File: config.mk
export PLATFORM = asap7
export DESIGN_NAME = mips_multicycle_control
export DESIGN_NICKNAME = d
export VERILOG_FILES = /design/src/rtl/mips_ctrl_pkg.sv /design/src/rtl/mips_multicycle_control_alu_dec.sv /design/src/rtl/mips_multicycle_control.sv
export SDC_FILE = /design/constraint.sdc
export NUM_CORES = 1
export LEC_CHECK = 0
export BUFFER_PORTS_ARGS = -buffer_cell BUFx2_ASAP7_75t_R
export CAP_MARGIN = 15
export CORE_MARGIN = 2
export CORE_UTILIZATION = 45
export CORNER = TC
export CTS_CLUSTER_DIAMETER = 30
export DETAILED_ROUTE_END_ITERATION = 7
export GPL_ROUTABILITY_DRIVEN = 1
export MAX_ROUTING_LAYER = M5
export PLACE_DENSITY = 0.74
export SLEW_MARGIN = 20
export SYNTH_ARGS = -nofsm -noshare
export SYNTH_HDL_FRONTEND = slang
export SYNTH_SLANG_ARGS = --single-unit
export TNS_END_PERCENT = 30
File: constraint.sdc
# times in ps, capacitances in fF
create_clock -name clk -period 310 [get_ports clk]
set_clock_uncertainty 15 [all_clocks]
set_input_delay 0 -clock clk [delete_from_list [all_inputs] [get_ports clk]]
set_output_delay 0 -clock clk [all_outputs]
set_load 5 [all_outputs]
File: src/rtl/mips_ctrl_pkg.sv
// Shared encodings for the multi-cycle MIPS control unit: FSM states, opcodes,
// funct codes, ALUOp and ALUControl values.
package mips_ctrl_pkg;

   typedef logic [3:0] state_t;

   localparam state_t S_FETCH    = 4'd0;
   localparam state_t S_DECODE   = 4'd1;
   localparam state_t S_MEMADR   = 4'd2;
   localparam state_t S_MEMREAD  = 4'd3;
   localparam state_t S_MEMWB    = 4'd4;
   localparam state_t S_MEMWRITE = 4'd5;
   localparam state_t S_EXECUTE  = 4'd6;
   localparam state_t S_ALUWB    = 4'd7;
   localparam state_t S_BRANCH   = 4'd8;
   localparam state_t S_ADDIEXEC = 4'd9;
   localparam state_t S_ADDIWB   = 4'd10;
   localparam state_t S_JUMP     = 4'd11;

   localparam logic [5:0] OP_RTYPE = 6'b000000;
   localparam logic [5:0] OP_LW    = 6'b100011;
   localparam logic [5:0] OP_SW    = 6'b101011;
   localparam logic [5:0] OP_BEQ   = 6'b000100;
   localparam logic [5:0] OP_ADDI  = 6'b001000;
   localparam logic [5:0] OP_J     = 6'b000010;

   localparam logic [5:0] FN_ADD = 6'b100000;
   localparam logic [5:0] FN_SUB = 6'b100010;
   localparam logic [5:0] FN_AND = 6'b100100;
   localparam logic [5:0] FN_OR  = 6'b100101;
   localparam logic [5:0] FN_SLT = 6'b101010;

   localparam logic [1:0] ALUOP_ADD   = 2'b00;
   localparam logic [1:0] ALUOP_SUB   = 2'b01;
   localparam logic [1:0] ALUOP_FUNCT = 2'b10;

   localparam logic [2:0] ALU_ADD = 3'b010;
   localparam logic [2:0] ALU_SUB = 3'b110;
   localparam logic [2:0] ALU_AND = 3'b000;
   localparam logic [2:0] ALU_OR  = 3'b001;
   localparam logic [2:0] ALU_SLT = 3'b111;

endpackage

File: src/rtl/mips_multicycle_control_alu_dec.sv
// Combinational ALU decoder: ALUOp and Funct select the ALUControl code.
// funct_illegal_o flags an unsupported Funct regardless of ALUOp.
module mips_alu_decoder
   import mips_ctrl_pkg::*;
(
   input  logic [1:0] alu_op_i,
   input  logic [5:0] funct_i,
   output logic [2:0] alu_control_o,
   output logic       funct_illegal_o
);

   logic [2:0] fn_ctl;

   always_comb begin
      fn_ctl          = ALU_ADD;
      funct_illegal_o = 1'b1;
      case (funct_i)
         FN_ADD: begin fn_ctl = ALU_ADD; funct_illegal_o = 1'b0; end
         FN_SUB: begin fn_ctl = ALU_SUB; funct_illegal_o = 1'b0; end
         FN_AND: begin fn_ctl = ALU_AND; funct_illegal_o = 1'b0; end
         FN_OR:  begin fn_ctl = ALU_OR;  funct_illegal_o = 1'b0; end
         FN_SLT: begin fn_ctl = ALU_SLT; funct_illegal_o = 1'b0; end
         default: ;
      endcase

      case (alu_op_i)
         ALUOP_ADD:   alu_control_o = ALU_ADD;
         ALUOP_SUB:   alu_control_o = ALU_SUB;
         ALUOP_FUNCT: alu_control_o = fn_ctl;
         default:     alu_control_o = ALU_ADD;
      endcase
   end

endmodule

File: src/rtl/mips_multicycle_control.sv
// Moore control FSM of the multi-cycle MIPS core with a retired-instruction
// counter; dbg_state exposes the current state for bring-up.
module mips_multicycle_control
   import mips_ctrl_pkg::*;
#(
   parameter int CNT_W = 32
) (
   input  logic             clk,
   input  logic             rst_n,
   input  logic [5:0]       Op,
   input  logic [5:0]       Funct,
   input  logic             Zero,
   output logic             MemWrite,
   output logic             IorD,
   output logic             IRWrite,
   output logic             RegDst,
   output logic             MemtoReg,
   output logic             RegWrite,
   output logic             ALUSrcA,
   output logic [1:0]       ALUSrcB,
   output logic [1:0]       PCSrc,
   output logic             PCEn,
   output logic [2:0]       ALUControl,
   output logic             illegal_op,
   output logic [CNT_W-1:0] instr_count,
   output logic [3:0]       dbg_state
);

   state_t           state_q, state_d;
   logic [CNT_W-1:0] cnt_q, cnt_d;

   logic       mem_write, iord, ir_write, reg_dst, mem_to_reg, reg_write;
   logic       src_a, pc_write, branch, illegal, retire;
   logic [1:0] src_b, pc_src, alu_op;
   logic [2:0] alu_ctl;
   logic       funct_illegal;

   mips_alu_decoder u_alu_dec (
      .alu_op_i        (alu_op),
      .funct_i         (Funct),
      .alu_control_o   (alu_ctl),
      .funct_illegal_o (funct_illegal)
   );

   // Unlisted and unreachable states fall through with every strobe at 0.
   always_comb begin
      state_d    = S_FETCH;
      mem_write  = 1'b0;
      iord       = 1'b0;
      ir_write   = 1'b0;
      reg_dst    = 1'b0;
      mem_to_reg = 1'b0;
      reg_write  = 1'b0;
      src_a      = 1'b0;
      src_b      = 2'b00;
      pc_src     = 2'b00;
      pc_write   = 1'b0;
      branch     = 1'b0;
      alu_op     = ALUOP_ADD;
      illegal    = 1'b0;
      retire     = 1'b0;
      case (state_q)
         S_FETCH: begin
            ir_write = 1'b1;
            src_b    = 2'b01;
            pc_write = 1'b1;
            state_d  = S_DECODE;
         end
         S_DECODE: begin
            src_b = 2'b11;
            case (Op)
               OP_LW, OP_SW: state_d = S_MEMADR;
               OP_RTYPE: begin
                  state_d = S_EXECUTE;
                  illegal = funct_illegal;
               end
               OP_BEQ:  state_d = S_BRANCH;
               OP_ADDI: state_d = S_ADDIEXEC;
               OP_J:    state_d = S_JUMP;
               default: illegal = 1'b1;
            endcase
         end
         S_MEMADR: begin
            src_a   = 1'b1;
            src_b   = 2'b10;
            state_d = (Op == OP_LW) ? S_MEMREAD : S_MEMWRITE;
         end
         S_MEMREAD: begin
            iord    = 1'b1;
            state_d = S_MEMWB;
         end
         S_MEMWB: begin
            mem_to_reg = 1'b1;
            reg_write  = 1'b1;
            retire     = 1'b1;
         end
         S_MEMWRITE: begin
            iord      = 1'b1;
            mem_write = 1'b1;
            retire    = 1'b1;
         end
         S_EXECUTE: begin
            src_a   = 1'b1;
            alu_op  = ALUOP_FUNCT;
            state_d = S_ALUWB;
         end
         S_ALUWB: begin
            reg_dst   = 1'b1;
            reg_write = 1'b1;
            retire    = 1'b1;
         end
         S_BRANCH: begin
            src_a  = 1'b1;
            alu_op = ALUOP_SUB;
            branch = 1'b1;
            pc_src = 2'b01;
            retire = 1'b1;
         end
         S_ADDIEXEC: begin
            src_a   = 1'b1;
            src_b   = 2'b10;
            state_d = S_ADDIWB;
         end
         S_ADDIWB: begin
            reg_write = 1'b1;
            retire    = 1'b1;
         end
         S_JUMP: begin
            pc_src   = 2'b10;
            pc_write = 1'b1;
            retire   = 1'b1;
         end
         default: ;
      endcase
      cnt_d = retire ? cnt_q + CNT_W'(1) : cnt_q;
   end

   always_ff @(posedge clk or negedge rst_n) begin
      if (!rst_n) begin
         state_q <= S_FETCH;
         cnt_q   <= '0;
      end else begin
         state_q <= state_d;
         cnt_q   <= cnt_d;
      end
   end

   // The reset state is FETCH, whose strobes must not reach memory or PC while held.
   assign MemWrite    = rst_n & mem_write;
   assign IorD        = rst_n & iord;
   assign IRWrite     = rst_n & ir_write;
   assign RegDst      = rst_n & reg_dst;
   assign MemtoReg    = rst_n & mem_to_reg;
   assign RegWrite    = rst_n & reg_write;
   assign ALUSrcA     = rst_n & src_a;
   assign ALUSrcB     = rst_n ? src_b : 2'b00;
   assign PCSrc       = rst_n ? pc_src : 2'b00;
   assign PCEn        = rst_n & (pc_write | (branch & Zero));
   assign ALUControl  = rst_n ? alu_ctl : 3'b000;
   assign illegal_op  = rst_n & illegal;
   assign instr_count = cnt_q;
   assign dbg_state   = state_q;

endmodule

Word level (Yosys, flattened, before mapping)
Cells that the tools add are included.
- bits in registers: 36
- output and inout port bits: 52
- logic and storage cells: 72
- add/subtract/negate cells: 1
- equality and inequality tests: 23
- multiplexer cells: 24
- bitwise gates (word level): 11
- reduce and logical (&&, ||, !) cells: 11
- operator list (cell ; number):
    6-bit == test (second input constant) ; 7
    32-bit by 1-bit adder with 32-bit output (second input constant) ; 1
    4-bit case mux with 6 select lines ; 1
    4-bit case mux with 5 select lines ; 1
    4-bit by 3-bit == test with 1-bit output (second input constant) ; 4
    4-bit == test (second input constant) ; 4
    1-bit two-way mux ; 12
    3-bit case mux with 4 select lines ; 1
    1-bit bitwise AND ; 10
    5-bit OR reduction ; 2
    4-bit by 2-bit == test with 1-bit output (second input constant) ; 2
    2-bit case mux with 2 select lines ; 2
    2-bit OR reduction ; 4
    6-bit by 2-bit == test with 1-bit output (second input constant) ; 1
    6-bit by 3-bit == test with 1-bit output (second input constant) ; 1
    6-bit by 4-bit == test with 1-bit output (second input constant) ; 1
    6-bit zero test ; 1
    3-bit two-way mux ; 2
    2-bit case mux with 3 select lines ; 1
    3-bit case mux with 2 select lines ; 1
    6-bit OR reduction ; 1
    4-bit by 1-bit == test with 1-bit output (second input constant) ; 1
    4-bit zero test ; 1
    2-bit two-way mux ; 2
    other kinds (6) ; 6

Logic depth before layout (Yosys ltp)
Gate-level depths: netlist (run 1).
- depth in word-level cells: 6
- depth in mapped cells: 6
- mapped depth without buffers: 6

Hierarchy
A second synthesis (run 1) with hierarchy kept.
- cells, all modules: 256
- area total of the unflattened synthesis: 34.292 µm²
- by module, submodules not included (module ; instances ; cells an instance ; area each (µm²) ; sequential area each (µm²)):
    mips_multicycle_control ; 1 ; 236 ; 32.790 ; 13.647
    mips_alu_decoder ; 1 ; 20 ; 1.502 ; 0.000

Worst setup path after synthesis (run 1)
Ideal clock, no wire load.
- kind: reg2reg
- from: register cnt_q[10], in the netlist instr_count[10]
- to: register cnt_q[25], in the netlist instr_count[25]
- library setup time: 27.8 ps
- arrival: 282.9 ps
- slack: -15.7 ps
- cell stages (with the launch flop): 6
- path buffers: 0
- period minus slack after synthesis: 325.7 ps
- cell sequence: DFFASRHQNx1 > OR4x1 > OR5x1 > OR4x2 > OR4x1 > XNOR2x1
- word-level cells in the longest chain between the ends: 1
- RTL lines (what ; RTL line ; text):
    start: declaration ; mips_multicycle_control.sv:30 ; logic [CNT_W-1:0] cnt_q, cnt_d;
    start signal: assignment ; mips_multicycle_control.sv:144 ; cnt_q <= cnt_d;
    32-bit by 1-bit adder with 32-bit output ; mips_multicycle_control.sv:135 ; cnt_d = retire ? cnt_q + CNT_W'(1) : cnt_q;
No other way between the ends.
A chain may end at the register's enable or synchronous reset.

Worst setup path after layout (run 1)
- from: register cnt_q[14], in the netlist instr_count[14]
- to: register cnt_q[28], in the netlist instr_count[28]
Same word-level chain as after synthesis.

==> results.md, run 1 <==
Critical path:
- Together, buffers and inverters on the worst path number 0.
- The critical path capture point is instr_count[28]$_DFFE_PN0P_.
- The cell count of the worst reg-to-reg path is 6.
- The worst setup path is launched from a flip-flop.
- The capturing point of the worst reg2reg path is instr_count[28]$_DFFE_PN0P_.
- The kind of critical path is flip-flop to flip-flop.
- The highest net fanout along the worst path is 6.
- For the worst setup path, the data required time is between 300 and 400 ps.
- The delay of the slowest cell on the worst path is 66 ps.
- The slack of the worst reg-to-reg path is -10 ps.
- Among all stages on the critical path, the largest delay is contributed by DFFASRHQNx1_ASAP7_75t_R.
- Traced cell by cell, the critical path runs through OR4x1, OR3x1, OR5x1, NOR3x1, AND4x1, XNOR2x2.
- The number of cells on the critical path is 6.
- The startpoint of the worst register-to-register path is instr_count[14]$_DFFE_PN0P_.
- The most critical setup path has its startpoint at instr_count[14]$_DFFE_PN0P_.
- In this design, the largest share of critical-path delay is due to simple AND/OR/NAND/NOR gates.
- The arrival time at the worst endpoint is around 340 ps.
- STA classifies the critical path endpoint as a flip-flop.

CTS:
- TritonCTS built the clock tree.
- Clock tree synthesis found a total of 36 sinks.
- The insertion delay to the later sink of the worst-skew pair is just over 50 ps.
- In this run, CTS created clock tree buffers numbering 5.
- After clock tree synthesis, the clock-pin slew on the worst setup and hold paths is between 30 and 40 ps.
- Post-CTS repair changed the size of 0 cells.
- Counting along the longest clock path gives a buffer depth of 2.
- The total number of H-tree levels is 2.
- The tree is rooted in a BUFx2_ASAP7_75t_R.

Global routing:
- The global-route usage over all layers is 7.469%.
- The first-pass GRT wire length is 1151 um.
- Global routing finished with a remaining overflow of 0.
- The largest net degree at the start of global routing is 37.
- The via count of the first global-routing pass is roughly 2500.

Cells and area:
- The most common cell after layout, fill and taps aside is BUFx2_ASAP7_75t_R.
- The number of fill cells in the layout is 390.
- After the flow finishes, the layout carries non-filler instances totaling around 440.
- The area growth from synthesis to layout is 36.68%.
- The final instance area is about 44 um^2.
- The multi-input gate area in the final layout is 16.29 um^2.
- In the final design database the tool counted roughly 400 nets.
- The top cell types in the final layout, fill and taps aside, are 84 x BUFx2_ASAP7_75t_R, 47 x INVx1_ASAP7_75t_R, 36 x DFFASRHQNx1_ASAP7_75t_R, 36 x TIEHIx1_ASAP7_75t_R, 30 x BUFx3_ASAP7_75t_R.
- The fraction of layout cells with a size suffix above 1 is between 40% and 50%.
- The number of diodes added for antenna fixing is 0.
- Registers take around 14 um^2.

Routing:
- The detailed-route DRC error count is 0.
- The average detailed-routed wire length per instance is 1.618 um.
- The first routing iteration left 102 violations.
- After detailed routing, the number of vias per cell comes to slightly below 6.
- The number of vias after detailed routing is around 2600.
- Before antenna repair, the detailed router went through 4 iterations.
- The final wirelength is 715 um.
- The final antenna-violating net count is 0.

Timing:
- Setup violations remaining at the end of the flow were counted as 4.
- For this run, the top clock speed supported by timing is ~3100 MHz.
- The worst slew margin relative to its limit is between 60% and 70%.
- Setup repair after global routing could not meet its margin everywhere.
- The pin slew with the least headroom to its limit is between 100 and 150 ps.
- The smallest clock period supported by the final layout is computed as 319.8 ps.
- The final hold violation count was 0.
- Once routing completed, OpenROAD measured the worst setup slack at -9.818 ps.
- The final critical path takes up 103.2% of the cycle.
- The number of max-slew violations in the final report is 0.

Placement:
- The total cell area at the placement stage is about 43 um^2.
- After legalization and detailed placement, the total HPWL measured approximately 590 um.
- Including well taps, the total number of placed cells is around 420.
- The number of buffers added on ports is between 60 and 70.
- Routability-driven placement finished with a final weighted congestion of between 0.6 and 0.7.

Run status:
- The flow ran to the end, but the final reports show violations.
- The checks that failed: negative setup slack.

Floorplanning:
- The floorplan has 30 rows.
- The die area is 156.4 um^2.
- The die extent in y is 12.51 um.
- Pin placement for this block handled 67 I/O pins.
- The initial core utilization is a little under half.
- The total area inside the core boundary comes to ~70 um^2.
- The x dimension of the die is about 13 um.

Synthesis:
- For this run, asynchronously set or reset flops after synthesis account for 100.0%.
- The post-synthesis instance total is ~240.
- The largest family of logic cells by synthesized area is simple AND/OR/NAND/NOR gates.
- The largest total area in the synthesized netlist belongs to DFFASRHQNx1_ASAP7_75t_R.
- The total number of yosys warnings is 1.
- The share of the synthesized area in compound gates (AO/OA/AOI/OAI) is between 8 and 9%.
- After Yosys synthesis, and, or, nand and nor cells account for 24.99% of the synthesized area.
- The synthesized netlist occupies a cell area of 32.56 um^2.
- The sequential share of the synthesized area is about two fifths.
- In this run the mean area of a mapped cell was ~0.14 um^2.
- Yosys attributes the largest share of cell area to DFFASRHQNx1_ASAP7_75t_R 42%, XNOR2x2_ASAP7_75t_R 13%, INVx1_ASAP7_75t_R 6.3%.
- The flip-flop cell with the highest count after synthesis is DFFASRHQNx1_ASAP7_75t_R.
- The post-synthesis register bit count is 36.
- The fraction of synthesized cell area taken by the top area cell type is between 40% and 50%.
- The post-synthesis share of cell area spent on full adders, half adders and majority gates is 0%.
- The post-synthesis xor/xnor area fraction is ~16%.
- The netlist uses 28 different library cells.

Power:
- The power per unit of standard cell area is around 7700 nW/um^2.
- The reported leakage power is between 30 and 40 nW.
- VDD sags by at most roughly 2.4 mV.

Run:
- The number of violations of the max-capacitance limit is 0.

Worst hold path:
- The path class of the tightest hold or removal check is input pin to flip-flop.
-- worst min path at each step --
stage                             endpoint  cells past startpoint  startpoint  slack (ps)
floorplan           dbg_state[0]$_DFF_PN0_                      0       rst_n         -36
global placement    dbg_state[1]$_DFF_PN0_                      4       Op[4]          40
detailed placement  dbg_state[1]$_DFF_PN0_                      4       Op[4]          40
CTS                 dbg_state[3]$_DFF_PN0_                      5       Op[2]           1
global route        dbg_state[3]$_DFF_PN0_                      5       Op[2]           3
finish              dbg_state[3]$_DFF_PN0_                      5       Op[2]           3
-- through the flow --
step | worst slack, ps | util, % | hold slack, ps | setup TNS, ps | total power [mW]
finish | -9.818 | 65.21 | 3.485 | -29.91 | 0.3431
floorplan | -8.235 | - | -36.16 | -56.59 | 0.2158
CTS | -9.535 | 64.96 | 1.408 | -28.48 | 0.3452
detailed placement | -5.942 | 62.74 | 40.22 | -15.80 | 0.2689
global route | -13.89 | 65.21 | 2.603 | -61.86 | 0.3569
global placement | -1.726 | 62.74 | 40.49 | -4.751 | 0.2684
-- layer usage --
layer	routed length, um	global-route usage [%]	share of wire (%)	vias up
M3	338	11.39	47	161
M1	-	-	-	1031
M7	0	-	0	-
M6	0	-	0	0
M2	246	11.89	34	1375
M5	45	2.282	6.3	0
M4	84	2.486	12	45
-- cell type report --
class,instances,area share [%]
Inverter,51,5.144
Tap cell,60,3.932
Timing Repair Buffer,108,18.68
Clock buffer,7,1.442
Multi-Input combinational cell,144,36.60
Tie cell,36,3.539
Sequential cell,36,30.67
-- where the power goes --
group / switching (mW) / leakage, nW / total (mW) / internal, mW
Combinational: 0.0912 / 34.0 / 0.162 / 0.0711
Sequential: 0.00846 / 5.18 / 0.106 / 0.0972
Clock: 0.0421 / 0.716 / 0.0751 / 0.0331
Total: 0.142 / 39.9 / 0.343 / 0.201
-- cells by family after synthesis --
| kind of cell | count (synthesis) |
|---|---|
| buf+inv | 56 |
| simple gates | 86 |
| compound gates | 25 |
| other cells | 1 |
| xor+xnor | 33 |
| flops | 36 |
-- cell usage after synthesis, drive strengths merged (5+ instances only) --
cell type and count:
AO21 6, XNOR2 32, OA211 9, NOR2 6
INV 51, NAND2 7, DFFASRHQN 36, OR5 5
OR4 8, AND2 11, AND3 15, AND4 9
OR3 20, BUF 5
-- state kept, by name, indices dropped and copies added (netlist names) --
register and cells:
dbg_state 4, instr_count 32
-- tightest hold or removal path, stage by stage --
cell and delay [ps]:
BUFx2_ASAP7_75t_R 15, BUFx2_ASAP7_75t_R 22, INVx1_ASAP7_75t_R 11, OAI21x1_ASAP7_75t_R 8, OA211x2_ASAP7_75t_R 30
-- what timing repair did --
item / 4_1_cts / 5_1_grt
pin swaps: 1 / 6
setup buffers: 0 / 2
hold endpoints to repair: 39 / 0
hold buffers: 12 / 0
setup endpoints to repair: 4 / 15
No activity file was read; power rests on OpenSTA's default activity.
==> run 2, diff against run 1 <==
CORE_UTILIZATION = 49   (was 45)
PLACE_DENSITY = 0.79   (was 0.74)
==> results.md, run 2 (same netlist as run 1, synthesis figures left out) <==
Global routing:
- For this run, global-route usage on M4 was measured as around 1.5%.
- The first global-routing pass estimated about 1200 um of wire.
- The M2 global-route usage is about 12%.
- The via count of the first global-routing pass is ~2500.
- The fraction of M3 tracks used by global routing is ~13%.
- The most crowded layer after global routing is M3.
- Summed over all layers, the global routing overflow is 0.
- The global-route usage over all layers is between 7 and 8%.
- The largest net degree at the start of global routing is 21.

Run status:
- The checks that failed: negative setup slack.
- The run finished, with violations left.

Placement:
- The congestion estimate from routability-driven global placement came to between 0.6 and 0.7.
- After legalization and detailed placement, the total HPWL measured between 500 and 600 um.
- The setup slack at placement is -9.515 ps.
- The number of buffers added on ports is 66.

CTS:
- The count of clock tree sinks is 36.
- Clock-pin slew was measured on the worst setup and hold paths at about 35 ps.
- Counting along the longest clock path gives a buffer depth of 2.
- TritonCTS built the clock tree.
- The insertion delay to the later sink of the worst-skew pair is 54 ps.
- The root buffer cell chosen for the clock tree is BUFx2_ASAP7_75t_R.
- The number of buffers inserted during clock tree synthesis is 5.
- The H-tree was split into 2 levels.

Timing:
- Setup repair after global routing could not meet its margin everywhere.
- Measured against its own limit, the worst slew margin works out to 76.50%.
- Setup total negative slack on the finished layout was measured at -23.51 ps.
- The pin slew with the least headroom to its limit is about 75 ps.
- The final critical delay including setup and external delays is approximately 320 ps.
- After layout, the worst setup slack is -8.719 ps.
- Static timing analysis puts the maximum clock frequency at ~3100 MHz.
- The number of max-slew violations in the final report is 0.
- The final clock period utilization by the worst path is 102.8%.
- The final hold violation count is 0.
- Setup violations remaining at the end of the flow were counted as 5.

Power:
- The completed layout was analyzed and its total power is ~0.35 mW.
- The reported leakage power is 40.24 nW.
- The power per unit of standard cell area is a little under 8000 nW/um^2.
- The peak ir drop on the vdd network is about 2.7 mV.

Routing:
- The routed length on M2 is 244 um.
- The final layout contains routed wiring with a total length of roughly 730 um.
- The final antenna-violating net count is 0.
- The total length of routed M4 wires is 66 um.
- The routed wire length on M3 is around 380 um.
- The first routing iteration left 91 violations.
- Dividing the detail-routed wire length by the instance count gives about 1.6 um.
- The first-pass detailed-route iteration total is 4.
- The number of vias after detailed routing is about 2700.
- In the routed design, unresolved DRC markers number 0.
- Using the TritonRoute via totals, the vias-per-cell ratio works out to 6.115.

Critical path:
- STA puts the critical path data arrival time at around 340 ps.
- The critical path startpoint category is a flip-flop.
- The critical path capture point is instr_count[26]$_DFFE_PN0P_.
- The cell count of the worst reg-to-reg path is 6.
- Along the worst path, the maximum fanout reaches 6.
- The worst setup path is of the flip-flop to flip-flop kind.
- The worst setup path is captured at a flip-flop.
- The capturing point of the worst reg2reg path is instr_count[26]$_DFFE_PN0P_.
- The startpoint identified for the worst register-to-register timing path is instr_count[14]$_DFFE_PN0P_.
- The launching instance or port of the critical path is instr_count[14]$_DFFE_PN0P_.
- The worst endpoint required time is between 300 and 400 ps.
- The slack of the worst reg-to-reg path is -9 ps.

Run:
- The number of violations of the max-capacitance limit is 0.

Worst hold path:
- The worst min-delay path category is input pin to flip-flop.

Cells and area:
- The final core utilization is a little under three quarters.
- The flip-flop count of the largest register after layout is 32.
- In the layout the commonest cells are 86 x BUFx2_ASAP7_75t_R, 47 x INVx1_ASAP7_75t_R, 36 x DFFASRHQNx1_ASAP7_75t_R, 36 x TIEHIx1_ASAP7_75t_R, 30 x BUFx3_ASAP7_75t_R.
- The number of diodes added for antenna fixing is 0.
- The net count of the finished layout is 400.
- Leaving out fill and tap cells, the most frequent cell in the layout is BUFx2_ASAP7_75t_R.
- From synthesis to final layout, the design area changed by 37.44%.
- The post-route netlist has between 40% and 50% of its cells at a drive strength greater than 1.

Floorplanning:
- The die extent in y is about 12 um.
- The die area is around 150 um^2.
- Measured along the x axis, the die boundary spans 12.15 um.
- For this design the top-level I/O count stands at 67.
- In this run the core area contains 29 standard-cell rows.
- The initial utilization of the core area, before any placement, comes to about half.
- The placeable core region is 63.00 um^2.
[run 2: cell types whose count changed in the layout (fill, tap and decap cells not counted), sizes merged]
cell  delta
INV      +2
BUF      +2
[run 2: final cells by class]
class | count | area [um^2]
multi-input combinational | 144 | 16.29
clock inverter | 2 | 0.1604
clock buffer | 6 | 0.5686
fill | 365 | 18.25
timing repair buffer | 111 | 8.529
sequential | 36 | 13.65
inverter | 51 | 2.289
tie | 36 | 1.575
tap | 58 | 1.691
[run 2: repair_timing]
action                                 in CTS  in global routing
pin swaps                                   9                  5
setup buffers                               1                  1
resized for setup                           0                  0
endpoints found under the hold margin      19                  0
hold buffers                               15                  0
setup endpoints to repair                  10                 11
[run 2: per-stage QoR]
stage	area, um^2	std cells	hold slack (ps)
after floorplan	34.16	272	-36.16
after global placement	42.75	419	7.183
after detailed placement	42.75	419	7.917
after CTS	44.66	443	9.406
after global routing	44.75	444	10.96
final	44.75	444	11.07
[run 2: worst min path at each step]
stage,end,depth (start not counted),start,slack [ps]
4_1_cts,dbg_state[2]$_DFF_PN0_,6,Op[1],9
6_report,dbg_state[2]$_DFF_PN0_,6,Op[1],11
5_1_grt,dbg_state[2]$_DFF_PN0_,6,Op[1],11
2_1_floorplan,dbg_state[0]$_DFF_PN0_,0,rst_n,-36
3_3_place_gp,dbg_state[3]$_DFF_PN0_,1,rst_n,7
3_5_place_dp,dbg_state[3]$_DFF_PN0_,1,rst_n,8
[run 2: worst max-delay path: stages (launching register included)]
cell and delay, ps:
DFFASRHQNx1_ASAP7_75t_R 67, OR4x1_ASAP7_75t_R 45, OR3x1_ASAP7_75t_R 34, OR5x1_ASAP7_75t_R 50, NOR3x1_ASAP7_75t_R 30, AND4x1_ASAP7_75t_R 40, XNOR2x2_ASAP7_75t_R 25
[run 2: layer usage]
| metal | share of wire [%] | vias up |
|---|---|---|
| M1 | - | 1038 |
| M6 | 0 | 0 |
| M2 | 33 | 1427 |
| M3 | 51 | 198 |
| M7 | 0 | - |
| M4 | 9.0 | 52 |
| M5 | 6.3 | 0 |
[run 2: report_power, final]
group / internal [mW] / switching, mW
registers: 0.0970 / 0.00859
clock network: 0.0328 / 0.0488
logic: 0.0716 / 0.0920
total: 0.201 / 0.149
==> run 3, diff against run 2 <==
CELL_PAD_IN_SITES_DETAIL_PLACEMENT = 0   (was not set)
CELL_PAD_IN_SITES_GLOBAL_PLACEMENT = 1   (was not set)
CORE_UTILIZATION = 38   (was 49)
SETUP_SLACK_MARGIN = 30.0   (was not set)
TNS_END_PERCENT = 10   (was 30)
==> results.md, run 3 (same netlist as run 1, synthesis figures left out) <==
Timing:
- Static timing analysis puts the maximum clock frequency at between 3000 and 4000 MHz.
- The final hold violation count is 0.
- The final clock period utilization by the worst path is 100.8%.
- Setup total negative slack on the finished layout was measured at -7.383 ps.
- The final critical delay including setup and external delays is 312.6 ps.
- Setup violations remaining at the end of the flow were counted as 4.
- At the pin with the least slew margin, the transition time is between 100 and 150 ps.
- The number of max-slew violations in the final report is 0.
- The worst slew margin relative to its limit is ~67%.
- The final worst setup slack is -2.594 ps.
- Setup repair after global routing could not meet its margin everywhere.

Placement:
- The setup slack at placement is -6.450 ps.
- Detailed placement ended at an HPWL of about 600 um.
- The number of buffers added on ports is between 60 and 70.
- At the end of routability-driven placement, the weighted congestion stood at ~0.57.
- The placed instances occupy a cell area of 42.89 um^2.

Cells and area:
- In the final layout, the share of cells above drive strength 1 is between 40% and 50%.
- The flip-flop count of the largest register after layout is 32.
- In the layout the commonest cells are 75 x BUFx2_ASAP7_75t_R, 47 x INVx1_ASAP7_75t_R, 36 x DFFASRHQNx1_ASAP7_75t_R, 36 x TIEHIx1_ASAP7_75t_R, 34 x BUFx3_ASAP7_75t_R.
- The number of fill cells in the layout is between 400 and 500.
- The final instance area is 45.80 um^2.
- Compared with the post-synthesis result, the final layout area differs by 40.66%.
- The number of nets at the end of the flow is between 300 and 400.
- The area occupied by registers is about 14 um^2.
- The multi-input combinational cells in the finished layout cover a total of between 15 and 20 um^2.
- The library cell used most frequently in the layout, excluding fill and tap cells, is BUFx2_ASAP7_75t_R.
- 0 antenna diodes ended up in the layout.

Floorplanning:
- Pin placement for this block handled 67 I/O pins.
- The count of standard-cell rows is 33.
- Measured along the y axis, the die boundary spans ~13 um.
- The die area is roughly 180 um^2.
- The x dimension of the die is 13.26 um.
- The region available for standard cell placement spans 81.79 um^2.
- Once the floorplan was initialized, standard cells occupied 39.80% of the core.

Critical path:
- The startpoint identified for the worst register-to-register timing path is instr_count[14]$_DFFE_PN0P_.
- The capturing point of the worst reg2reg path is instr_count[26]$_DFFE_PN0P_.
- The critical path contains buffers and inverters numbering 0 combined.
- The worst endpoint required time is between 300 and 400 ps.
- The kind of critical path is flip-flop to flip-flop.
- The worst setup path is captured at a flip-flop.
- Traced cell by cell, the critical path runs through OR4x1, OR3x1, OR5x1, NOR3x1, AND4x1, XNOR2x2.
- STA puts the critical path data arrival time at 335 ps.
- The highest net fanout along the worst path is 6.
- Setup slack on the worst reg-to-reg path comes out at -3 ps.
- The critical path startpoint category is a flip-flop.
- The largest individual stage delay along the critical path comes from the cell DFFASRHQNx1_ASAP7_75t_R.
- On the worst path, the slowest cell contributes a delay of 65 ps.
- The cell count of the worst reg-to-reg path is 6.
- The family with the most delay on the worst path is simple AND/OR/NAND/NOR gates.

Routing:
- Dividing the detail-routed wire length by the instance count gives between 1.5 and 2 um.
- The detailed-route DRC error count is 0.
- The count of nets left with antenna violations once routing finished came out at 0.
- The number of vias after detailed routing is roughly 2600.
- The final wirelength is roughly 730 um.
- The post-detailed-route via-to-cell ratio is about 5.8.
- The iteration-0 DRC count of the detailed router is 34.
- For this run, the detailed router's first-pass iteration total came to 3.

Power:
- Of the total power, the share spent switching nets is ~41%.
- The net switching power of the design is between 0.1 and 0.15 mW.
- The power share of the combinational group is ~50%.
- The worst-case IR drop observed on VDD is around 2.1 mV.
- Registers are responsible for between 20% and 30% of the overall power.
- Internal power comes to about 0.21 mW.
- The power share of the clock group is about a fifth.
- The reported leakage power is ~42 nW.
- Dividing total power by cell area gives a power density of about 8000 nW/um^2.

Run status:
- The checks that failed: negative setup slack.
- The flow ran to the end, but the final reports show violations.

CTS:
- The clock input transition at the sequential cells of the worst setup and hold paths is ~31 ps.
- Clock tree synthesis found a total of 36 sinks.
- The number of clock buffers added by TritonCTS is 5.
- The insertion delay to the later sink of the worst-skew pair is about 52 ps.
- The total number of H-tree levels is 2.
- The buffer cell driving the clock tree root is BUFx2_ASAP7_75t_R.
- The CTS tree is done.
- The number of buffers on the longest clock path is 2.

Global routing:
- The via count of the first global-routing pass came to 2487.
- The largest net degree at the start of global routing is 37.
- Global routing finished with a remaining overflow of 0.
- The first-pass GRT wire length is 1169 um.
- In the global route stage, overall resource usage came out at 6.536%.

Worst hold path:
- The min-delay analysis places its worst path in the category input pin to flip-flop.
- The cell count of the worst hold path is 5.
- The worst-case hold path end point is dbg_state[3]$_DFF_PN0_.
- The startpoint identified for the worst hold timing path is Op[2].

Run:
- The tool flagged a number of max-cap violations equal to 0.
run 3: cell count changes in the layout (fill, tap and decap cells not counted), sizes merged:
cell	before	now
BUF	117	116
INV	53	52
run 3: through the flow:
stage	instances	hold slack, ps	power (mW)	util, %
finish	450	3.474	0.3571	55.99
global route	450	3.574	0.3723	55.99
CTS	449	2.564	0.3512	55.21
detailed placement	426	41.70	0.2690	52.44
global placement	426	41.17	0.2685	52.44
floorplan	272	-36.16	0.2158	-
run 3: power by group through the flow:
stage	sequential, mW	clock, mW	combinational, mW
detailed placement	0.109	0	0.160
CTS	0.106	0.0773	0.167
global placement	0.109	0	0.160
global route	0.107	0.0822	0.183
finish	0.106	0.0761	0.175
floorplan	0.111	0	0.105
run 3: worst max-delay path by stage:
stage | depth (start not counted) | slack [ps] | end | from
6_report | 6 | -3 | instr_count[26]$_DFFE_PN0P_ | instr_count[14]$_DFFE_PN0P_
5_1_grt | 6 | -10 | instr_count[26]$_DFFE_PN0P_ | instr_count[14]$_DFFE_PN0P_
4_1_cts | 6 | -4 | instr_count[28]$_DFFE_PN0P_ | instr_count[12]$_DFFE_PN0P_
3_5_place_dp | 6 | -6 | instr_count[28]$_DFFE_PN0P_ | instr_count[14]$_DFFE_PN0P_
3_3_place_gp | 6 | -2 | instr_count[30]$_DFFE_PN0P_ | instr_count[14]$_DFFE_PN0P_
2_1_floorplan | 5 | -8 | instr_count[29]$_DFFE_PN0P_ | instr_count[10]$_DFFE_PN0P_
run 3: timing repair:
action / in CTS / in global routing
setup buffers: 2 / 1
hold buffers: 13 / 0
gates cloned: 0 / 0
pin swaps: 33 / 19
resized for setup: 11 / 13
setup endpoints to repair: 30 / 37
hold endpoints to repair: 39 / 0
run 3: area by class of cell:
type,instances,share of cell area (%)
Inverter,51,4.998
Tie cell,36,3.438
Sequential cell,36,29.80
Multi-Input combinational cell,144,36.71
Clock buffer,7,1.337
Tap cell,66,4.202
Clock inverter,1,0.1910
Timing Repair Buffer,109,19.33
run 3: metal layers:
metal	share of wire, %	track usage [%]	wire length (um)
M2	36	10.22	261
M3	47	9.790	346
M4	11	2.450	83
M5	5.6	2.143	41
M6	0	-	0
M7	0	-	0
run 3: worst register-to-register path: cells and delay by family (launching register included):
family           cells  stage delay, ps
XOR/XNOR             1              23
AND/OR/NAND/NOR      5             197
flip-flops           1              65
